<file path="config.mk">
export PLATFORM = ihp-sg13g2
export DESIGN_NAME = etapa_decodificacion
export DESIGN_NICKNAME = d
export VERILOG_FILES = /design/src/rtl/deco_pkg.sv /design/src/rtl/etapa_decodificacion_marcador.sv /design/src/rtl/etapa_decodificacion.sv
export SDC_FILE = /design/constraint.sdc
export NUM_CORES = 1
export LEC_CHECK = 0
export ABC_AREA = 1
export BUFFER_PORTS_ARGS = -buffer_cell sg13g2_buf_1
export CAP_MARGIN = 20
export CORE_MARGIN = 35
export CORE_UTILIZATION = 50
export DETAILED_ROUTE_END_ITERATION = 8
export GPL_TIMING_DRIVEN = 0
export PLACE_DENSITY = 0.82
export SLEW_MARGIN = 0
export SYNTH_ARGS = -nofsm -noshare
export SYNTH_HDL_FRONTEND = slang
export SYNTH_SLANG_ARGS = --single-unit
</file>
<file path="constraint.sdc">
create_clock -name clk -period 4.6 [get_ports clk]
set_clock_uncertainty 0.15 [all_clocks]
set_input_delay 0.69 -clock clk [delete_from_list [all_inputs] [get_ports clk]]
set_output_delay 0.69 -clock clk [all_outputs]
set_load 0.01 [all_outputs]
</file>
<file path="src/rtl/deco_pkg.sv">
// Shared types, field positions and decode helpers for the decode stage.
// Optional scoreboard build switch: DECO_MARCADOR_EN.
package deco_pkg;

  localparam int NUM_REG = 16;
  localparam logic [3:0] REG_PC = 4'd15;

  localparam int F_COND  = 28;
  localparam int F_CLASE = 26;
  localparam int F_OP    = 22;
  localparam int F_RD    = 18;
  localparam int F_RN    = 14;
  localparam int F_RM    = 10;

  typedef enum logic [1:0] {
    REG   = 2'b00,
    IMM   = 2'b01,
    MEM   = 2'b10,
    SALTO = 2'b11
  } clase_e;

  typedef enum logic [1:0] {
    VACIO  = 2'b00,
    ESPERA = 2'b01,
    LISTO  = 2'b10
  } estado_e;

  typedef struct packed {
    logic [3:0]  cond;
    logic [1:0]  clase;
    logic [3:0]  alu_op;
    logic [3:0]  addr1;
    logic [3:0]  addr2;
    logic [3:0]  addr3;
    logic        enable;
    logic [31:0] imm;
    logic [31:0] pc;
  } deco_t;

  function automatic logic lee_rn(input logic [1:0] c);
    return c != SALTO;
  endfunction

  function automatic logic lee_rm(input logic [1:0] c);
    return (c == REG) || (c == MEM);
  endfunction

  function automatic deco_t decodificar(
    input logic [31:0] instr,
    input logic [31:0] pc_in
  );
    deco_t d;
    d        = '0;
    d.cond   = instr[F_COND +: 4];
    d.clase  = instr[F_CLASE +: 2];
    d.alu_op = instr[F_OP +: 4];
    d.pc     = pc_in + 32'd8;
    unique case (clase_e'(d.clase))
      REG: begin
        d.addr1  = instr[F_RN +: 4];
        d.addr2  = instr[F_RM +: 4];
        d.addr3  = instr[F_RD +: 4];
        d.enable = 1'b1;
      end
      IMM: begin
        d.addr1  = instr[F_RN +: 4];
        d.addr3  = instr[F_RD +: 4];
        d.enable = 1'b1;
        d.imm    = {{20{instr[11]}}, instr[11:0]};
      end
      MEM: begin
        d.addr1 = instr[F_RN +: 4];
        d.addr2 = instr[F_RM +: 4];
        if (instr[F_OP]) begin
          d.addr3  = instr[F_RD +: 4];
          d.enable = 1'b1;
        end
      end
      SALTO: begin
        d.imm = {{8{instr[21]}}, instr[21:0], 2'b00};
      end
      default: ;
    endcase
    return d;
  endfunction

endpackage

</file>
<file path="src/rtl/etapa_decodificacion_marcador.sv">
// Pending-write mask for the 16 registers with a three-address hazard query.
// Only instantiated when DECO_MARCADOR_EN is defined.
module marcador_registros
  import deco_pkg::*;
(
  input  logic       i_clk,
  input  logic       i_rst_n,
  input  logic       i_set_en,
  input  logic [3:0] i_set_addr,
  input  logic       i_clr_en,
  input  logic [3:0] i_clr_addr,
  input  logic [3:0] i_addr1,
  input  logic [3:0] i_addr2,
  input  logic [3:0] i_addr3,
  input  logic [2:0] i_usa,
  output logic       o_hazard
);

  logic [NUM_REG-1:0] r_pend;
  logic [NUM_REG-1:0] w_set;
  logic [NUM_REG-1:0] w_clr;
  logic [NUM_REG-1:0] w_vista;

  // One-hot set/clear masks; R15 never becomes pending
  always_comb begin
    w_set = '0;
    w_clr = '0;
    if (i_set_en && i_set_addr != REG_PC) w_set[i_set_addr] = 1'b1;
    if (i_clr_en) w_clr[i_clr_addr] = 1'b1;
    w_vista = r_pend | w_set;
  end

  // A write issuing this cycle is visible to the word entering behind it
  always_comb begin
    o_hazard = 1'b0;
    if (i_usa[0] && i_addr1 != REG_PC && w_vista[i_addr1]) o_hazard = 1'b1;
    if (i_usa[1] && i_addr2 != REG_PC && w_vista[i_addr2]) o_hazard = 1'b1;
    if (i_usa[2] && i_addr3 != REG_PC && w_vista[i_addr3]) o_hazard = 1'b1;
  end

  // Set wins over a same-cycle clear of the same register
  always_ff @(posedge i_clk) begin
    if (!i_rst_n) r_pend <= '0;
    else          r_pend <= (r_pend & ~w_clr) | w_set;
  end

endmodule

</file>
<file path="src/rtl/etapa_decodificacion.sv">
// Decode stage: one-entry register with valid/ready and hazard stalls.
// Scoreboard and ESPERA state exist only with DECO_MARCADOR_EN defined.
module etapa_decodificacion
  import deco_pkg::*;
(
  input  logic        clk,
  input  logic        rst_n,
  input  logic        in_valid,
  output logic        in_ready,
  input  logic [31:0] in_instr,
  input  logic [31:0] in_pc,
  input  logic        flush,
  input  logic        wb_valid,
  input  logic [3:0]  wb_addr,
  output logic        out_valid,
  input  logic        out_ready,
  output logic [3:0]  addr1,
  output logic [3:0]  addr2,
  output logic [3:0]  addr3,
  output logic        enable,
  output logic [1:0]  clase,
  output logic [3:0]  alu_op,
  output logic [3:0]  cond,
  output logic [31:0] imm,
  output logic [31:0] pc
);

  estado_e r_estado;
  estado_e w_estado_sig;
  deco_t   r_deco;
  deco_t   w_deco;
  logic    w_acepta;
  logic    w_emite;
  logic    w_hazard;

  assign w_deco    = decodificar(in_instr, in_pc);
  assign out_valid = (r_estado == LISTO);
  assign w_acepta  = in_valid && in_ready;
  assign w_emite   = out_valid && out_ready && !flush;

  assign addr1  = r_deco.addr1;
  assign addr2  = r_deco.addr2;
  assign addr3  = r_deco.addr3;
  assign enable = r_deco.enable;
  assign clase  = r_deco.clase;
  assign alu_op = r_deco.alu_op;
  assign cond   = r_deco.cond;
  assign imm    = r_deco.imm;
  assign pc     = r_deco.pc;

`ifdef DECO_MARCADOR_EN
  logic       w_esp;
  logic [3:0] w_q1;
  logic [3:0] w_q2;
  logic [3:0] w_q3;
  logic [2:0] w_usa;

  // Held word is queried while waiting, the incoming word otherwise
  always_comb begin
    w_esp = (r_estado == ESPERA);
    w_q1  = w_esp ? r_deco.addr1 : w_deco.addr1;
    w_q2  = w_esp ? r_deco.addr2 : w_deco.addr2;
    w_q3  = w_esp ? r_deco.addr3 : w_deco.addr3;
    w_usa = w_esp
      ? {r_deco.enable, lee_rm(r_deco.clase), lee_rn(r_deco.clase)}
      : {w_deco.enable, lee_rm(w_deco.clase), lee_rn(w_deco.clase)};
  end

  marcador_registros u_marcador (
    .i_clk      (clk),
    .i_rst_n    (rst_n),
    .i_set_en   (w_emite && r_deco.enable),
    .i_set_addr (r_deco.addr3),
    .i_clr_en   (wb_valid),
    .i_clr_addr (wb_addr),
    .i_addr1    (w_q1),
    .i_addr2    (w_q2),
    .i_addr3    (w_q3),
    .i_usa      (w_usa),
    .o_hazard   (w_hazard)
  );
`else
  logic w_unused_wb;
  assign w_unused_wb = ^{wb_valid, wb_addr};
  assign w_hazard    = 1'b0;
`endif

  // Upstream ready: free slot, or slot draining this cycle
  always_comb begin
    in_ready = 1'b0;
    if (rst_n && !flush) begin
      unique case (r_estado)
        VACIO:   in_ready = 1'b1;
        LISTO:   in_ready = out_ready;
        default: in_ready = 1'b0;
      endcase
    end
  end

  // Next state; flush outranks everything
  always_comb begin
    w_estado_sig = r_estado;
    if (flush) begin
      w_estado_sig = VACIO;
    end else begin
      unique case (r_estado)
        VACIO:
          if (w_acepta)
            w_estado_sig = w_hazard ? ESPERA : LISTO;
        ESPERA:
          if (!w_hazard) w_estado_sig = LISTO;
        LISTO:
          if (out_ready)
            w_estado_sig = !w_acepta ? VACIO
                         : (w_hazard ? ESPERA : LISTO);
        default: w_estado_sig = VACIO;
      endcase
    end
  end

  // State and held decoded word
  always_ff @(posedge clk) begin
    if (!rst_n) begin
      r_estado <= VACIO;
      r_deco   <= '0;
    end else begin
      r_estado <= w_estado_sig;
      if (w_acepta) r_deco <= w_deco;
    end
  end

endmodule

</file>
==> results of run 1 <==
-- sequential cells by signal (all words and copies together) (netlist names) --
name      count
alu_op        4
imm          24
clase         2
r_estado      1
pc           32
enable        1
addr1         4
cond          4
addr2         4
addr3         4
-- path summary, 6_finish.rpt --
| kind | start | endpoint | slack (ps) | cells past startpoint |
|---|---|---|---|---|
| worst min register to register | pc[0] | pc[0] | 140 | 2 |
| worst min-delay path | pc[0] | pc[0] | 140 | 2 |
| worst max-delay path | in_pc[4] | pc[31] | 1480 | 14 |
| worst max register to register | r_estado[1] | pc[20] | 2700 | 12 |
-- critical path, delay by kind of cell --
| kind | cells | cell delay (ps) |
|---|---|---|
| AO/OA/AOI/OAI | 1 | 60 |
| buffers and inverters | 1 | 90 |
| AND/OR/NAND/NOR | 12 | 2330 |
-- where the power goes --
part / switching (W) / internal [W]
logic: 0.0000866 / 0.0000456
registers: 0.00000988 / 0.000981
clock network: 0.000175 / 0.000262
-- area by class of cell --
cell class | instances | area, um2
buffer | 38 | 276
clock buffer | 17 | 392
fill | 676 | 4030
inverter | 34 | 187
multi-input combinational | 266 | 2530
sequential | 80 | 3920
tie | 80 | 581
timing repair buffer | 188 | 1360
-- stage by stage --
step	hold WS (ps)	cells	utilization (%)	total power (W)	cell area (um2)
2_1_floorplan	141	498	-	0.00106	7490
3_3_place_gp	124	654	64.9	0.00112	8620
3_5_place_dp	129	686	66.7	0.00113	8860
4_1_cts	139	703	69.6	0.00157	9250
5_1_grt	155	703	69.6	0.00161	9250
6_report	138	703	69.6	0.00156	9250
-- cell usage after synthesis --
cell / n / share of area, %
dfrbpq_1: 80 / 57
a21oi_1: 79 / 10
o21ai_1: 66 / 8.7
buf_1: 38 / 4.0
inv_1: 33 / 2.6
a22oi_1: 25 / 3.9
nor2_1: 19 / 2.0
nand2_1: 18 / 1.9
xnor2_1: 14 / 2.9
nor3_1: 13 / 1.7
nand2b_1: 8 / 1.0
nand3_1: 7 / 0.92
nor3_2: 5 / 1.2
nand4_1: 4 / 0.63
nor2b_1: 2 / 0.26
xor2_1: 2 / 0.42
a21oi_2: 1 / 0.21
and2_1: 1 / 0.13
inv_2: 1 / 0.10
nand2_2: 1 / 0.16
or2_1: 1 / 0.13
tiehi: 1 / 0.10
-- cells in the final DEF (no fill, tap or decap) --
cell        n
buf_1     226
dfrbpq_1   80
tiehi      80
a21oi_1    79
o21ai_1    66
inv_1      33
a22oi_1    25
nor2_1     19
nand2_1    18
buf_8      16
xnor2_1    14
nor3_1     13
nand2b_1    8
nand3_1     7
nor3_2      5
nand4_1     4
nor2b_1     2
xor2_1      2
inv_2       1
nand2_2     1
and2_1      1
or2_1       1
a21oi_2     1
buf_4       1
-- per-layer routing --
layer,global-route usage (%),vias up
Metal3,12.2,112
Metal1,-,2001
Metal4,0,2
Metal5,0,-
Metal2,18.3,1815
-- cells by family after synthesis --
group	synth area share, %
AO/OA/AOI/OAI	23.1
XOR/XNOR	3.36
buffers and inverters	6.69
flip-flops	56.7
other	0.105
AND/OR/NAND/NOR	10.0
==> results.sh, run 1 <==
export IMPL_outcome="complete, but fails checks"
export IMPL_failed_checks="max-fanout violations"
export IMPL_drv_cap=0
export IMPL_cts_tree="built"
export IMPL_track_usage_pct=7.48
export IMPL_worstPathRequired_ps=4660
export IMPL_hold_violations=0
export IMPL_layout_setup_ws_ps=1480
export IMPL_clk_latency_ps=330
export IMPL_antenna_found_initial=0
export IMPL_p_leak_nw=293
export IMPL_cpMostUsedCell="nor3_2"
export IMPL_dp_hpwl_mm=17.4
export IMPL_synth_area_um2=6920
export IMPL_ys_types=22
export IMPL_post_route_min_period_ps=3120
export IMPL_ant_nets=0
export IMPL_relSlewSlack_pct=88.7
export IMPL_die_y_um=188
export IMPL_wl_per_cell_um=28.9
export IMPL_ctsHoldBuffers=0
export IMPL_syn_avg_cell_area_um2=16.5
export IMPL_drtPass1Iterations=5
export IMPL_globalplace_congestion=0.598
export IMPL_slew_viol_final=0
export IMPL_drc=0
export IMPL_syn_inst=419
export IMPL_worstSetupPathType="primary input to flip-flop"
export IMPL_hold_path_class="flip-flop to flip-flop"
export IMPL_die_w_um=188
export IMPL_dpl_worst_slack_ps=1140
export IMPL_core_area_um2=13300
export IMPL_viasPerCell=5.59
export IMPL_clk_path_buf_depth=2
export IMPL_root_buffer="buf_4"
export IMPL_ys_seq_area_share_pct=56.7
export IMPL_start_util_pct=52.1
export IMPL_fmax_ghz=0.321
export IMPL_grt_pass1_vias=3967
export IMPL_rows=30
export IMPL_port_buffers=156
export IMPL_htreeDepth=4
export IMPL_cpPeakStageDelay_ps=300
export IMPL_n_tap_cell=0
export IMPL_path_clk_slew_ps=30
export IMPL_cp_slowest_cell="nand4_1"
export IMPL_drt_initial_drc_count=279
export IMPL_vias=3930
export IMPL_routed_wl_mm=20.3
export IMPL_area_growth_pct=33.7
export IMPL_cp_end_kind="flip-flop"
export IMPL_setup_viol=0
export IMPL_topRoutingLayerUsed="Metal5"
export IMPL_path_cells="buf_1 -> nand2_2 -> nor3_2 -> nand4_1 -> nor3_2 -> nand4_1 -> nor3_2 -> nand4_1 -> nor3_2 -> nand4_1 -> nor3_2 -> nand3_1 -> or2_1 -> a21oi_2"
export IMPL_crit_fanout=5
export IMPL_vdd_ir_drop_max_mv=3.09
export IMPL_ios=163
export IMPL_metal3_length_mm=9.27
export IMPL_fanout_violations=1
export IMPL_synth_seq_cells=80
export IMPL_ctsResizeCount=0
export IMPL_worst_pin_slew_ps=284
export IMPL_dieArea_um2=35200
export IMPL_cp_arrival_ps=3180
export IMPL_power_density_nw_per_um2=169
export IMPL_postCtsSetupRepairBufs=0
export IMPL_ys_warn_count=1
export IMPL_clkSinkCount=80
export IMPL_drive_above_1_share_pct=3.56
export IMPL_finalCritPeriodShare_pct=67.8
export IMPL_grt_first_pass_wirelength_mm=29.4
export IMPL_finalNetCount=779
export IMPL_wl_metal4_um=676
export IMPL_cts_buffers_inserted=17
export IMPL_grt_remaining_overflow=0
export IMPL_wirelength_metal2_mm=10.4
export IMPL_rsz0062_at_grt="false"
export IMPL_diodes=0
export IMPL_fin_tns_setup_ps=0
export IMPL_start_kind="primary input"
export IMPL_grt_max_degree=17
(Power assumes the default switching activity.)
==> run 2, diff against run 1 <==
- CORE_UTILIZATION: 50 -> 45
- PLACE_DENSITY: 0.82 -> 0.78
- clock period: 4.6 -> 2.75 ns (I/O delays scaled with it)
==> run 2 against run 1 <==
The flow still finishes with violations (max-fanout violations). Core utilization shrank 7.5 points. Routed wire length rose by 2.3%. Register-to-register slack lost 1800 ps. Count of clock-buffer cells in the layout unchanged. Hold slack got worse by 24 ps. Sequential share of layout area down 0.27 points. Setup slack worse by 1300 ps. First-iteration DRC count fell by 25%. Critical path type unchanged. Highest routed layer is now Metal4.
==> results.sh, run 2 (synthesis gave the netlist of run 1 again) <==
export IMPL_worstSetupPathType="primary input to flip-flop"
export IMPL_die_y_um=194
export IMPL_htreeDepth=4
export IMPL_use_metal4_pct=0.319
export IMPL_dp_hpwl_mm=17.6
export IMPL_vdd_ir_drop_max_mv=4.29
export IMPL_finalNetCount=786
export IMPL_grt_max_degree=17
export IMPL_drc=0
export IMPL_wl_per_cell_um=29.3
export IMPL_fanout_violations=1
export IMPL_cpMostUsedCell="nor3_2"
export IMPL_utilization_pct=62.1
export IMPL_vias=3883
export IMPL_cpPeakStageDelay_ps=210
export IMPL_grt_busiest_layer="Metal2"
export IMPL_cts_tree="built"
export IMPL_largest_reg_flops=32
export IMPL_routed_wl_mm=20.8
export IMPL_drive_above_1_share_pct=3.80
export IMPL_fin_tns_setup_ps=0
export IMPL_layout_setup_ws_ps=138
export IMPL_power_density_nw_per_um2=281
export IMPL_p_leak_nw=394
export IMPL_viasPerCell=5.47
export IMPL_p_switching_w=0.000461
export IMPL_hold_violations=0
export IMPL_drtPass1Iterations=5
export IMPL_fin_area_um2=9310
export IMPL_dpl_worst_slack_ps=-512
export IMPL_clkPwrFrac_pct=28.2
export IMPL_ios=163
export IMPL_port_buffers=156
export IMPL_diodes=0
export IMPL_grt_pass1_vias=3959
export IMPL_rows=32
export IMPL_final_common_cell="buf_1"
export IMPL_root_buffer="buf_4"
export IMPL_die_w_um=194
export IMPL_timing_hold_ws_ps=114
export IMPL_ant_nets=0
export IMPL_grt_remaining_overflow=0
export IMPL_setup_viol=0
export IMPL_outcome="complete, but fails checks"
export IMPL_clk_path_buf_depth=2
export IMPL_cts_buffers_inserted=17
export IMPL_pwr_share_seq_pct=63.4
export IMPL_hold_path_class="primary input to flip-flop"
export IMPL_worst_pin_slew_ps=240
export IMPL_ff2ff_setup_slack_ps=880
export IMPL_n_tap_cell=0
export IMPL_track_usage_pct=7.23
export IMPL_grt_first_pass_wirelength_mm=29.6
export IMPL_finalCritPeriodShare_pct=95.0
export IMPL_fmax_ghz=0.383
export IMPL_path_cells="buf_1 -> nand2_2 -> nor3_2 -> nand4_1 -> nor3_2 -> nand4_1 -> nor3_2 -> nand4_1 -> buf_4 -> nor3_2 -> nand4_1 -> buf_2 -> nor3_2 -> nand3_1 -> or2_1 -> a21oi_2"
export IMPL_clkSinkCount=80
export IMPL_antenna_found_initial=0
export IMPL_drt_initial_drc_count=210
export IMPL_dieArea_um2=37600
export IMPL_globalplace_congestion=0.595
export IMPL_start_kind="primary input"
export IMPL_metal2_usage_pct=17.9
export IMPL_area_growth_pct=34.5
export IMPL_drv_cap=0
export IMPL_failed_checks="max-fanout violations"
export IMPL_relSlewSlack_pct=90.4
export IMPL_cp_arrival_ps=2670
export IMPL_worstPathRequired_ps=2810
export IMPL_comb_power_share_pct=8.5
export IMPL_crit_fanout=5
export IMPL_slew_viol_final=0
export IMPL_use_metal3_pct=11.4
export IMPL_cp_slowest_cell="nand4_1"
export IMPL_start_util_pct=46.2
export IMPL_post_route_min_period_ps=2610
export IMPL_switching_share_pct=17.6
export IMPL_cp_end_kind="flip-flop"
export IMPL_core_area_um2=15000
export IMPL_final_cell_mix="buf_1, dfrbpq_1, tiehi, a21oi_1, o21ai_1"
export IMPL_ctsHoldBuffers=0
export IMPL_path_clk_slew_ps=30
export IMPL_clk_latency_ps=330
export IMPL_place_area_um2=8860
export IMPL_internal_power_w=0.00215
run 2: cell count changes in the layout (fill, tap and decap cells not counted):
| cell | previous run | this run |
|---|---|---|
| buf_4 | 1 | 2 |
| buf_2 | 0 | 1 |
| buf_1 | 226 | 231 |
run 2: routing by layer:
layer | vias to the layer above | wire, um
Metal4 | 0 | 709
Metal5 | - | 0
Metal3 | 116 | 9220
Metal1 | 2004 | -
Metal2 | 1763 | 10900
run 2: critical path: cells and delay by family:
family	cells	cell delay (ps)
buf+inv	3	330
compound gates	1	60
simple gates	12	1860
run 2: what timing repair did:
item,in CTS,in global routing
setup buffers,2,5
setup endpoints to repair,5,5
pin swaps,2,5
endpoints found under the hold margin,0,0
gates resized for setup,0,0
run 2: final timing paths:
kind	start	to	depth (start not counted)
min	in_pc[3]	pc[3]	2
max	in_pc[3]	pc[31]	16
min reg2reg	cond[2]	cond[2]	2
max reg2reg	r_estado[1]	clase[0]	12
run 2: final cells by class:
class | count | area [um2]
Tie cell | 80 | 581
Fill cell | 817 | 5670
Clock buffer | 17 | 392
Inverter | 34 | 187
Buffer | 38 | 276
Sequential cell | 80 | 3920
Timing Repair Buffer | 195 | 1420
Multi-Input combinational cell | 266 | 2530
run 2: per-stage QoR:
step | total power, W | std cells
after CTS | 0.00263 | 705
after detailed placement | 0.00189 | 686
after global placement | 0.00187 | 654
final | 0.00262 | 710
after floorplan | 0.00178 | 498
after global routing | 0.00270 | 710
run 2: power by group through the flow:
stage                     Sequential, W  Combinational (W)  Clock, W
after global routing            0.00166           0.000248  0.000795
after global placement          0.00167           0.000204         0
after CTS                       0.00166           0.000221  0.000751
after floorplan                 0.00168          0.0000976         0
after detailed placement        0.00167           0.000220         0
final                           0.00166           0.000222  0.000737
==> run 3, diff against run 2 <==
- ABC_AREA: 1 -> not set
- CORE_UTILIZATION: 45 -> 47
- MAX_ROUTING_LAYER: not set -> Metal4
- PLACE_DENSITY: 0.78 -> 0.79
==> run 3 against run 2 <==
The run still ends with max-fanout violations unresolved. Core utilization grew 1.5 points. Sequential power barely moved. Cell count grew 9.2%. Largest cell class unchanged. Hold slack lost 16 ps. Critical path type is now flip-flop to primary output. Count of clock-buffer cells in the layout did not move. Via count is 18% higher. Sequential share of layout area is 3.9 points lower. Routed wire length rose by 16%. Critical path depth shrank 10. Non-clock buffer count increased by 12. Global-route usage increased by 3.8 points. Highest routed layer unchanged. Synthesized cell count is 16% higher.
==> results.sh, run 3 <==
export IMPL_outcome="complete, but fails checks"
export IMPL_failed_checks="max-fanout violations"
export IMPL_use_metal3_pct=12.0
export IMPL_core_area_um2=16100
export IMPL_timing_rr_start="r_estado[1]"
export IMPL_die_y_um=200
export IMPL_fmax_ghz=0.545
export IMPL_worstSetupPathType="flip-flop to primary output"
export IMPL_die_w_um=200
export IMPL_fanout_violations=1
export IMPL_setup_viol=0
export IMPL_path_clk_slew_ps=30
export IMPL_diodes=0
export IMPL_synth_seq_cells=80
export IMPL_grt_first_pass_wirelength_mm=34.9
export IMPL_drv_cap=0
export IMPL_ys_types=29
export IMPL_ys_warn_count=1
export IMPL_r2r_cells=9
export IMPL_worst_pin_slew_ps=291
export IMPL_drt_initial_drc_count=304
export IMPL_postSynth_topFlopCell="dfrbpq_1"
export IMPL_routed_wl_mm=24.2
export IMPL_start_kind="flip-flop"
export IMPL_final_cell_mix="buf_1, dfrbpq_1, tiehi, nand2_1, a21oi_1"
export IMPL_largest_reg_flops=32
export IMPL_reg2reg_to="pc[29]"
export IMPL_hold_start="in_pc[2]"
export IMPL_slew_viol_final=0
export IMPL_ctsResizeCount=0
export IMPL_ys_top_cells_by_area="dfrbpq_1, a21oi_1, nand2_1"
export IMPL_use_metal4_pct=0.464
export IMPL_grt_busiest_layer="Metal2"
export IMPL_wl_per_cell_um=31.2
export IMPL_ff2ff_setup_slack_ps=1000
export IMPL_cts_buffers_inserted=17
export IMPL_relSlewSlack_pct=88.4
export IMPL_synth_common_cells="dfrbpq_1, a21oi_1, nand2_1"
export IMPL_yosysMostFrequentCell="dfrbpq_1"
export IMPL_start_util_pct=49.0
export IMPL_ant_nets=0
export IMPL_area_growth_pct=29.9
export IMPL_drtPass1Iterations=5
export IMPL_cp_arrival_ps=1270
export IMPL_drc=0
export IMPL_grt_max_degree=17
export IMPL_n_tap_cell=0
export IMPL_root_buffer="buf_4"
export IMPL_globalplace_congestion=0.710
export IMPL_vias=4566
export IMPL_postCtsSetupRepairBufs=0
export IMPL_fin_tns_setup_ps=0
export IMPL_p_leak_nw=403
export IMPL_port_buffers=152
export IMPL_grt_pass1_vias=4584
export IMPL_hold_path_class="primary input to flip-flop"
export IMPL_post_route_min_period_ps=1830
export IMPL_finalCritPeriodShare_pct=66.7
export IMPL_syn_inst=487
export IMPL_worstPathRequired_ps=2190
export IMPL_finalNetCount=851
export IMPL_dieArea_um2=39800
export IMPL_antenna_found_initial=0
export IMPL_rows=33
export IMPL_yosysTopAreaCell="dfrbpq_1"
export IMPL_grt_remaining_overflow=0
export IMPL_clk_path_buf_depth=2
export IMPL_power_density_nw_per_um2=256
export IMPL_syn_avg_cell_area_um2=16.2
export IMPL_rsz0062_at_grt="false"
export IMPL_hold_path_endpoint="pc[2]"
export IMPL_whs_path_depth=3
export IMPL_track_usage_pct=11.0
export IMPL_n_fill_cell=882
export IMPL_crit_fanout=8
export IMPL_vdd_ir_drop_max_mv=3.84
export IMPL_clk_latency_ps=330
export IMPL_ctsHoldBuffers=0
export IMPL_synth_top_cell_area_share_pct=49.7
export IMPL_dp_hpwl_mm=20.7
export IMPL_finalPower_w=0.00262
export IMPL_metal2_usage_pct=20.5
export IMPL_cts_tree="built"
export IMPL_ys_seq_area_share_pct=49.7
export IMPL_cp_end_kind="primary output"
export IMPL_final_common_cell="buf_1"
export IMPL_clkSinkCount=80
export IMPL_drive_above_1_share_pct=6.06
export IMPL_htreeDepth=4
export IMPL_synth_area_um2=7890
export IMPL_viasPerCell=5.89
export IMPL_ios=163
export IMPL_hold_violations=0
## run 3: cell types whose count changed in the layout (fill, tap and decap cells not counted), moves of 8 or more
cell     before  now
nand4_1       4   15
or4_1         0   12
and4_1        0   19
nor2_1       19   11
a21oi_1      79   71
nor4_1        0   10
buf_2         1   10
nand3_1       7   29
a22oi_1      25    0
inv_1        33   11
nand2_1      18   71
mux2_1        0    9
o21ai_1      66   37
xnor2_1      14    5
## run 3: worst max-delay path, cell delays in order (launching register included)
cell      delay (ps)
dfrbpq_1         190
nor2b_1          120
buf_1            150
buf_1            130
buf_1            180
nor2_1            70
buf_1            100
## run 3: layer usage
layer,routed length [um],share of wire [%]
Metal2,12700,52
Metal4,1230,5.1
Metal3,10300,43
Metal5,0,0
## run 3: worst max-delay path by stage
stage	slack [ps]	end	start	cells after the start
after detailed placement	730	pc[30]	in_pc[3]	7
after CTS	910	in_ready	r_estado[1]	6
after floorplan	1250	pc[21]	in_pc[4]	5
after global placement	960	pc[21]	in_pc[4]	6
after global routing	810	in_ready	r_estado[1]	6
final	920	in_ready	r_estado[1]	6
## run 3: kinds of logic after synthesis
group,after synthesis,share of synthesized area (%)
and+or+nand+nor,212,26.7
AOI/OAI and AO/OA,110,12.8
DFF,80,49.7
buffers and inverters,64,6.65
xor gates and xnor gates,11,2.02
muxes,9,2.07
other,1,0.0920
## run 3: final cells by class
class	count	area, um2	share of cell area, %
flip-flops and latches	80	3920	38.2
multi-input cells	342	3440	33.6
repair buffers	192	1390	13.6
tie cells	80	581	5.67
plain buffers	53	464	4.53
clock buffers	17	392	3.82
inverters	11	59.9	0.584
## run 3: power by group
group | switching [W] | internal (W)
combinational | 0.000152 | 0.0000825
clock | 0.000310 | 0.000438
sequential | 0.0000137 | 0.00163
total | 0.000476 | 0.00215
## run 3: per-stage QoR
step                      setup slack (ps)  util, %  cell area [um2]  std cells  hold slack, ps
after floorplan                       1250        -             8460        566             148
after global placement                 963     59.4             9570        718             131
after detailed placement               728     61.2             9860        758             135
after CTS                              905     63.6            10200        775            83.0
after global routing                   806     63.6            10200        775            75.5
final                                  916     63.6            10200        775            97.5
